`config.mk`:
```
export PLATFORM = asap7
export DESIGN_NAME = sign_narrow_stream
export DESIGN_NICKNAME = d
export VERILOG_FILES = /design/src/rtl/sign_narrow_stream.sv
export SDC_FILE = /design/constraint.sdc
export NUM_CORES = 1
export LEC_CHECK = 0
export CAP_MARGIN = 20
export CELL_PAD_IN_SITES_DETAIL_PLACEMENT = 1
export CELL_PAD_IN_SITES_GLOBAL_PLACEMENT = 1
export CORE_MARGIN = 1
export CORE_UTILIZATION = 48
export CORNER = BC
export DETAILED_ROUTE_END_ITERATION = 16
export DONT_BUFFER_PORTS = 1
export HOLD_SLACK_MARGIN = 3.0
export PLACE_DENSITY = 0.9
export SLEW_MARGIN = 5
export SYNTH_ARGS = -nofsm -noshare
export SYNTH_HDL_FRONTEND = slang
export SYNTH_SLANG_ARGS = --single-unit
```
`constraint.sdc`:
```
# times in ps, capacitances in fF
create_clock -name i_clk -period 180 [get_ports i_clk]
set_input_delay 18 -clock i_clk [delete_from_list [all_inputs] [get_ports i_clk]]
set_output_delay 18 -clock i_clk [all_outputs]
set_load 2 [all_outputs]
```
`src/rtl/sign_narrow_stream.sv`:
```
// Two-stage valid/ready pipeline that narrows signed M-bit words to N bits and flags/counts misfits.
// Build option: define SIGN_NARROW_SAT_EN to saturate misfit words; otherwise they wrap.
module sign_narrow_stream #(
  parameter int N     = 12,
  parameter int M     = 32,
  parameter int CNT_W = 8
) (
  input  logic             i_clk,
  input  logic             i_rst,
  input  logic [M-1:0]     i_data,
  input  logic             i_valid,
  output logic             o_ready,
  output logic [N-1:0]     o_data,
  output logic             o_ovf,
  output logic             o_valid,
  input  logic             i_ready,
  input  logic             i_clr,
  output logic [CNT_W-1:0] o_ovf_cnt,
  output logic             o_ovf_sticky
);

  localparam int HW = M - N + 1;

  logic           s1_valid;
  logic [M-1:0]   s1_data;
  logic           s2_adv;
  logic           s1_adv;
  logic [HW-1:0]  s1_high;
  logic           s1_fits;
  logic [N-1:0]   s1_narrow;

  assign s2_adv  = !o_valid || i_ready;
  assign s1_adv  = !s1_valid || s2_adv;
  assign o_ready = s1_adv && !i_rst;

  // A word fits when every bit from the MSB down to the new sign bit agrees.
  assign s1_high = s1_data[M-1:N-1];
  assign s1_fits = (s1_high == '0) || (s1_high == '1);

`ifdef SIGN_NARROW_SAT_EN
  always_comb begin
    s1_narrow = s1_data[N-1:0];
    if (!s1_fits) begin
      s1_narrow = s1_data[M-1] ? {1'b1, {(N-1){1'b0}}} : {1'b0, {(N-1){1'b1}}};
    end
  end
`else
  always_comb begin
    s1_narrow = s1_data[N-1:0];
  end
`endif

  always_ff @(posedge i_clk) begin
    if (i_rst) begin
      s1_valid <= 1'b0;
      s1_data  <= '0;
      o_valid  <= 1'b0;
      o_data   <= '0;
      o_ovf    <= 1'b0;
    end else begin
      if (s2_adv) begin
        o_valid <= s1_valid;
        if (s1_valid) begin
          o_data <= s1_narrow;
          o_ovf  <= !s1_fits;
        end
      end
      if (s1_adv) begin
        s1_valid <= i_valid;
        if (i_valid) begin
          s1_data <= i_data;
        end
      end
    end
  end

  // Clear wins over a same-cycle overflow delivery.
  always_ff @(posedge i_clk) begin
    if (i_rst || i_clr) begin
      o_ovf_cnt    <= '0;
      o_ovf_sticky <= 1'b0;
    end else if (o_valid && i_ready && o_ovf) begin
      o_ovf_sticky <= 1'b1;
      if (o_ovf_cnt != {CNT_W{1'b1}}) begin
        o_ovf_cnt <= o_ovf_cnt + CNT_W'(1);
      end
    end
  end

endmodule

```
==> results of run 1 <==
critical path, delay by kind of cell, from the launching register on:
kind,cells,cell delay (ps)
compound gates,1,28
buf+inv,2,37
flops,1,44
simple gates,2,48
cells in the mapped netlist, drive strengths merged (4+ instances only):
cell    count
NOR2        5
AOI21       4
INV        28
AND4        4
NAND2      46
BUF        14
DFFHQN     56
OR3         5
AND3        6
OR4         5
OA211      47
through the flow:
stage / area, um^2 / setup slack [ps]
finish: 43.9 / 1.08
global placement: 35.3 / 13.7
global route: 43.9 / 0.0130
CTS: 42.9 / 9.10
floorplan: 33.3 / 6.15
detailed placement: 35.3 / 10.9
cells by family after synthesis:
group | after synthesis
compound gates | 59
xor+xnor | 1
buf+inv | 42
flops | 56
simple gates | 83
per-layer routing:
| layer | global-route usage | wire (um) |
|---|---|---|
| M2 | 0.175 | 299 |
| M6 | 0 | 0 |
| M4 | 0.0363 | 65 |
| M3 | 0.208 | 459 |
| M7 | 0 | 0 |
| M5 | 0.0343 | 32 |
power by group through the flow:
stage	combinational, W	clock, W	sequential, W
global placement	0.000102	0	0.000537
floorplan	0.0000939	0	0.000536
global route	0.000174	0.000223	0.000525
finish	0.000168	0.000212	0.000523
CTS	0.000155	0.000212	0.000521
detailed placement	0.000103	0	0.000538
flip-flops by register name, indices dropped and copies added, names as in the netlist:
register / cells
o_ovf_sticky: 1
o_ovf_cnt: 8
o_ovf: 1
o_valid: 1
s1_valid: 1
o_data: 12
s1_data: 32
worst max path at each step:
stage	start	to	slack [ps]	cells after the start
2_1_floorplan	o_ovf_cnt[2]	o_ovf_cnt[6]	6	4
3_3_place_gp	o_ovf_cnt[4]	o_ovf_cnt[6]	14	4
3_5_place_dp	o_ovf_cnt[3]	o_ovf_cnt[6]	11	4
4_1_cts	o_ovf_cnt[3]	o_ovf_cnt[7]	9	5
5_1_grt	o_ovf_cnt[3]	o_ovf_cnt[7]	0.01	5
6_report	o_valid	s1_data[22]	1	5
area by class of cell:
type                            instances  area, um^2  share of cell area
Inverter                               28        1.22              0.0279
Tap cell                               60        1.75              0.0399
Clock buffer                            6       0.437             0.00997
Multi-Input combinational cell        143        14.7               0.335
Clock inverter                          2       0.190             0.00432
Sequential cell                        56        16.3               0.372
Timing Repair Buffer                  122        9.26               0.211
==> out/metrics.yaml, run 1 <==
clock-sinks: 56
grt_start_max_net_pins: 36
initial_utilization: 0.498
synth_top_area_frac: 0.490
rrSetupSlack_ps: 1
post_cts.repair.setup_buffers: 0
routed_wl_um: 857
postSynthNetCount: 278
basic_gate_share_of_the_synthesized_area_counting_and_or_nand_and_nor_cells: 0.234
required_ps: 216
grt_pass1_vias: 2609
cell_types_occupying_the_most_area_after_synthesis: "DFFHQNx1 49%, OA211x2 16%, NAND2x1 12%"
combinational_family_with_the_most_area_after_synthesis: "simple AND/OR/NAND/NOR gates"
cellInternalPower_w: 0.000649
clock.fmax_mhz: 5590
grt_setup_unrepaired: "false"
routed-via-count: 2692
worst-slew-pin-transition_ps: 57.8
sort_of_element_at_the_start_of_the_critical_path: "register"
fillerInstances: 531
hold_path_end: "s1_valid"
layout.cells.most_common: "BUFx2"
synthesis.yosys.warnings: 1
die_area_um2: 107
postCtsHoldBufs: 96
cts_root_buffer: "BUFx2"
drc_errors: 0
grt_usage: 0.0941
slew_headroom: 0.819
post_cts_resized: 0
drt.antenna.violating_nets: 0
cts_inserted_buffers: 5
seqPwrFrac: 0.580
final.hold.worst_slack_ps: 6.49
antenna_cells_inserted: 0
postSynth.asyncResetShare: 0
design.core.area_um2: 66.9
post_synth_num_cell_types: 25
overflow: 0
avgSynthCellArea_um2: 0.138
ios: 61
postSynth.topFlopCell: "DFFHQNx1"
status: "complete, no violations"
switching_share: 0.281
cap_viol_max_count: 0
layoutNonFillerInstCount: 417
arrival_ps: 214
totalPowerFinal_w: 0.000903
pwr-share-clk: 0.235
leakage_nw: 26.8
cp-end-kind: "register"
clockBufferDepth: 2
clock_latency_reported_for_the_late_side_of_the_worst_skew_pair_ps: 44
critPathMaxFanout: 35
layout_skew_ps: 4.44
comb_power_share: 0.186
placementRows: 30
dr.first_iter.drc_count: 59
worst-r2r-cell-count: 5
critical_path.cell_chain: "OR3x1 > NAND2x2 > BUFx6f > OA211x2 > BUFx2"
layout.core_utilization: 0.656
critPathKind: "reg -> reg"
postSynthRegisterBits: 56
hold_path.class: "in -> reg"
path_clk_slew_ps: 39
setup_tns_ps: 0
cp_slowest_cell: "DFFHQNx1"
final-max-slew-violation-count: 0
worst_r2r_dst: "s1_data[22]"
pwr_density_cell_mw_per_mm2: 20600
synthesis.instances: 241
firstDrtPassIters: 3
avgViaCountPerCell: 6.46
yosys.area_share.xor_xnor: 0.00481
final_net_count: 393
net_sw_power_w: 0.000253
worst_path_largest_cell_delay_ps: 44
detailed_place_hpwl_um: 443
crit_share_post_route: 0.994
ys_seq_area_frac: 0.490
post-route-min-period_ps: 179
cell_accounting_for_the_most_synthesized_area: "DFFHQNx1"
finalWeightedCongestion: 0.546
cts_htree_levels: 2
port-buffer-count: 0
worst_ir_drop_vdd_uv: 5150
fp.dieW_um: 10.3
layout_common_cells: "115 x BUFx2, 56 x DFFHQNx1, 47 x OA211x2"
synth_area_um2: 33.3
synth_to_final_area_change_pct: 31.7
synth-compound-area-share: 0.203
dpl.cell_count: 300
synth-adder-area-share: 0
fp.dieH_um: 10.3
wl_per_cell_um: 2.06
timing.hold.worst.start: "i_rst"
finalHoldViolCount: 0
crit-reg2reg-launch: "o_valid"
grt_first_pass_wirelength_um: 1290
whs_path_depth: 4
timing.final.setup_violations: 0
cts_tree: "done"
layout-drive-gt1-share: 0.527
Note: power is estimated with default switching activity, not from simulation.
==> inputs of run 2 (changes only) <==
Settings changed: CTS_CLUSTER_SIZE set to 30, PLACE_DENSITY 0.9 to 0.78.
==> run 2 against run 1 <==
First-iteration DRC count rose by 31%. Clock-buffer cell count rose by 1. Critical endpoint is now s1_data[23]. Combinational power fell by 3%. Final area rose by 0.30%. Via count rose by 0.19%. Global-route usage fell by 0.40 points. Clock skew fell by 0.14 ps. Clock power rose by 47%. Setup slack improved by 3.3 ps. Worst hold slack got worse by 2.1 ps. Utilization rose by 0.20 points. Critical path depth rose by 1.
==> out/metrics.yaml, run 2 (synthesis results as in run 1) <==
status: "complete, no violations"
grt_setup_unrepaired: "false"
worst_path_largest_cell_delay_ps: 48
wl_per_cell_um: 1.97
routed_wl_um: 813
cap_viol_max_count: 0
die_area_um2: 107
critPathKind: "reg -> reg"
slew_headroom: 0.772
grt_first_pass_wirelength_um: 1230
biggest_register: "s1_data"
crit_share_post_route: 0.976
critPathMaxFanout: 32
path_clk_slew_ps: 38
initial_utilization: 0.498
fp.dieW_um: 10.3
clock-sinks: 56
cp_slowest_cell: "DFFHQNx1"
clockBufferDepth: 2
drc_errors: 0
cts_root_buffer: "BUFx2"
placementRows: 30
antenna_cells_inserted: 0
routed-via-count: 2697
pwr_density_cell_mw_per_mm2: 22600
worst_ir_drop_vdd_uv: 8430
grt_usage: 0.0901
setup_slack_ps: 4.38
detailed_place_hpwl_um: 421
dr.first_iter.drc_count: 77
firstDrtPassIters: 2
reg.largest.list: "s1_data (32), o_data (12), o_ovf_cnt (8)"
cts_inserted_buffers: 5
arrival_ps: 221
required_ps: 226
post-route-min-period_ps: 176
overflow: 0
port-buffer-count: 0
cts_tree: "done"
timing.final.setup_violations: 0
cts_htree_levels: 2
synth_to_final_area_change_pct: 32.1
sort_of_element_at_the_start_of_the_critical_path: "register"
leakage_nw: 27.2
ios: 61
layout_skew_ps: 4.29
drt.antenna.violating_nets: 0
layout.cells.most_common: "BUFx2"
fp.dieH_um: 10.3
pre_cts_ws_ps: 11.4
cp-end-kind: "register"
grt_pass1_vias: 2639
layout-drive-gt1-share: 0.524
finalWeightedCongestion: 0.523
layout_common_cells: "111 x BUFx2, 56 x DFFHQNx1, 47 x OA211x2"
worst-slew-pin-transition_ps: 73.0
clock.fmax_mhz: 5690
grt_start_max_net_pins: 48
final-max-slew-violation-count: 0
critical_path.cell_chain: "OR3x2 > NAND2x2 > BUFx6f > NAND2x1 > OA211x2 > BUFx2"
setup_tns_ps: 0
clock_latency_reported_for_the_late_side_of_the_worst_skew_pair_ps: 44
avgViaCountPerCell: 6.53
largest_register_ff_count: 32
final_net_count: 389
finalHoldViolCount: 0
design.core.area_um2: 66.9
hold_path.class: "in -> reg"
## run 2: layout make-up
cell class	instances	area, um^2
Timing Repair Buffer	118	8.89
Multi-Input combinational cell	143	14.7
Inverter	28	1.22
Sequential cell	56	16.3
Clock buffer	7	1.04
Tap cell	60	1.75
Clock inverter	1	0.0729
Fill cell	548	22.9
## run 2: what timing repair did
item | CTS | global route
resized for setup | 0 | 1
endpoints found under the hold margin | 43 | 10
endpoints found under the setup margin | 0 | 3
setup buffers | 0 | 0
hold buffers | 96 | 10
## run 2: final timing paths
path / cells after the start / to / slack (ps) / startpoint
worst max-delay path: 6 / s1_data[23] / 4 / o_valid
worst min-delay path: 3 / s1_data[30] / 4 / i_data[30]
worst max register to register: 6 / s1_data[23] / 4 / o_valid
worst min register to register: 2 / o_ovf_cnt[2] / 51 / o_ovf_cnt[2]
## run 2: through the flow
step	utilization	instances	total power [W]	hold slack, ps	cell area [um^2]
6_report	0.658	413	0.000997	4.36	44.0
2_1_floorplan	-	241	0.000630	12.7	33.3
3_5_place_dp	0.525	299	0.000640	13.6	35.2
5_1_grt	0.658	413	0.00102	2.84	44.0
4_1_cts	0.647	403	0.000986	3.07	43.3
3_3_place_gp	0.525	299	0.000639	13.4	35.2
## run 2: critical path: cells and delay by family (launching register included)
kind	cells	cell delay (ps)
compound gates	1	27
simple gates	3	57
buf+inv	2	39
flops	1	48
## run 2: layer usage
layer,wire (um),global-route usage,part of all wire,vias up
M1,-,-,-,1051
M2,304,0.185,0.37,1454
M7,0,0,0,-
M5,32,0.0284,0.039,0
M6,0,0,0,0
M3,407,0.186,0.50,159
M4,69,0.0367,0.085,33
## run 2: report_power, final
| group | leakage [nW] | internal [W] | total [W] | switching, W |
|---|---|---|---|---|
| logic | 17.2 | 0.0000928 | 0.000163 | 0.0000698 |
| clock network | 0.951 | 0.000154 | 0.000311 | 0.000157 |
| registers | 9.04 | 0.000499 | 0.000523 | 0.0000242 |
| total | 27.2 | 0.000746 | 0.000997 | 0.000251 |
==> inputs of run 3 (changes only) <==
Settings changed: PLACE_DENSITY 0.78 to 0.81, SLEW_MARGIN 5 to 0.
==> run 3 against run 2 <==
Final area grew 0.27%. Register-to-register slack is essentially flat. Utilization grew 0.17 points. Non-clock buffer count shrank 5. Clock power grew 15%. Critical endpoint is now s1_data[22]. Critical path type unchanged. Sequential power is essentially flat. Fmax grew 0.44%. Highest routed layer unchanged.
==> out/metrics.yaml, run 3 (synthesis results as in run 1) <==
antenna_cells_inserted: 0
path_clk_slew_ps: 39
layout_common_cells: "102 x BUFx2, 56 x DFFHQNx1, 47 x OA211x2"
totalPowerFinal_w: 0.00104
overflow: 0
dr.first_iter.drc_count: 31
biggest_register: "s1_data"
cts_inserted_buffers: 5
critPathMaxFanout: 25
ios: 61
timing.final.setup_violations: 0
grt_first_pass_wirelength_um: 1210
die_area_um2: 107
grt_start_max_net_pins: 36
fillerInstances: 531
initial_utilization: 0.498
cts_htree_levels: 2
cts_root_buffer: "BUFx2"
routed-via-count: 2612
final-max-slew-violation-count: 0
placementRows: 30
routed_wl_um: 826
clock-sinks: 56
setup_tns_ps: 0
slew_headroom: 0.809
post-route-min-period_ps: 175
arrival_ps: 220
dpl.cell_count: 301
firstDrtPassIters: 3
cp-end-kind: "register"
layout_skew_ps: 5.31
wl_m4_um: 69
finalHoldViolCount: 0
crit_share_post_route: 0.971
detailed_place_hpwl_um: 438
cts_tree: "done"
worst-slew-pin-transition_ps: 61.3
layoutNonFillerInstCount: 408
clockBufferDepth: 2
synth_to_final_area_change_pct: 32.4
wl_per_cell_um: 2.02
dr_wl_m3_um: 432
fp.dieH_um: 10.3
layout.cells.most_common: "BUFx2"
sort_of_element_at_the_start_of_the_critical_path: "register"
cap_viol_max_count: 0
hold_path.class: "in -> reg"
pwr_density_cell_mw_per_mm2: 23600
grt_pass1_vias: 2588
grt_setup_unrepaired: "false"
reg.largest.list: "s1_data (32), o_data (12), o_ovf_cnt (8)"
design.core.area_um2: 66.9
leakage_nw: 27.7
avgViaCountPerCell: 6.40
largest_register_ff_count: 32
detail_route.wirelength.m2_um: 291
required_ps: 226
final_net_count: 384
final.hold.worst_slack_ps: 4.39
port-buffer-count: 0
status: "complete, no violations"
fp.dieW_um: 10.3
layout-drive-gt1-share: 0.517
grt_usage: 0.0873
finalWeightedCongestion: 0.525
drt.antenna.violating_nets: 0
worst_ir_drop_vdd_uv: 7300
clock_latency_reported_for_the_late_side_of_the_worst_skew_pair_ps: 45
drc_errors: 0
critPathKind: "reg -> reg"
clock.fmax_mhz: 5720
run 3: power by group:
group / total, W / internal, W / switching [W] / leakage, nW
Clock: 0.000358 / 0.000200 / 0.000157 / 1.22
Sequential: 0.000523 / 0.000499 / 0.0000241 / 9.04
Combinational: 0.000163 / 0.0000920 / 0.0000706 / 17.5
Total: 0.00104 / 0.000792 / 0.000252 / 27.7
run 3: final timing paths:
check | startpoint | endpoint | slack (ps) | cells after the start
max | o_valid | s1_data[22] | 5 | 6
min | i_data[0] | s1_data[0] | 4 | 3
max reg2reg | o_valid | s1_data[22] | 5 | 6
min reg2reg | o_ovf_cnt[2] | o_ovf_cnt[2] | 52 | 2
run 3: final cells by class:
type                    instances  area [um^2]  area share
well taps                      60         1.75      0.0396
inverters                      28         1.22      0.0278
multi-input cells             143         14.7       0.333
repair buffers                113         8.76       0.199
clock buffers                   8         1.36      0.0307
flip-flops and latches         56         16.3       0.370
run 3: critical path: stages, from the launching register on:
cell      delay, ps
DFFHQNx1         45
OR3x2            32
NAND2x2          19
BUFx6f           24
NAND2x1           8
OA211x2          27
BUFx2            14
run 3: repair_timing:
item | 4_1_cts | 5_1_grt
hold endpoints to repair | 44 | 10
hold buffers | 87 | 10
setup buffers | 0 | 2
setup endpoints to repair | 0 | 9
gates resized for setup | 0 | 1
run 3: layer usage:
metal	GRT usage	part of all wire
M2	0.166	0.35
M3	0.192	0.52
M4	0.0322	0.084
M5	0.0304	0.039
M6	0	0
M7	0	0
run 3: stage by stage:
step	worst slack (ps)	cell area [um^2]	utilization
floorplan	6.15	33.3	-
global placement	14.1	35.5	0.531
detailed placement	10.4	35.5	0.531
CTS	3.96	43.2	0.646
global route	0.423	44.1	0.659
finish	5.15	44.1	0.659
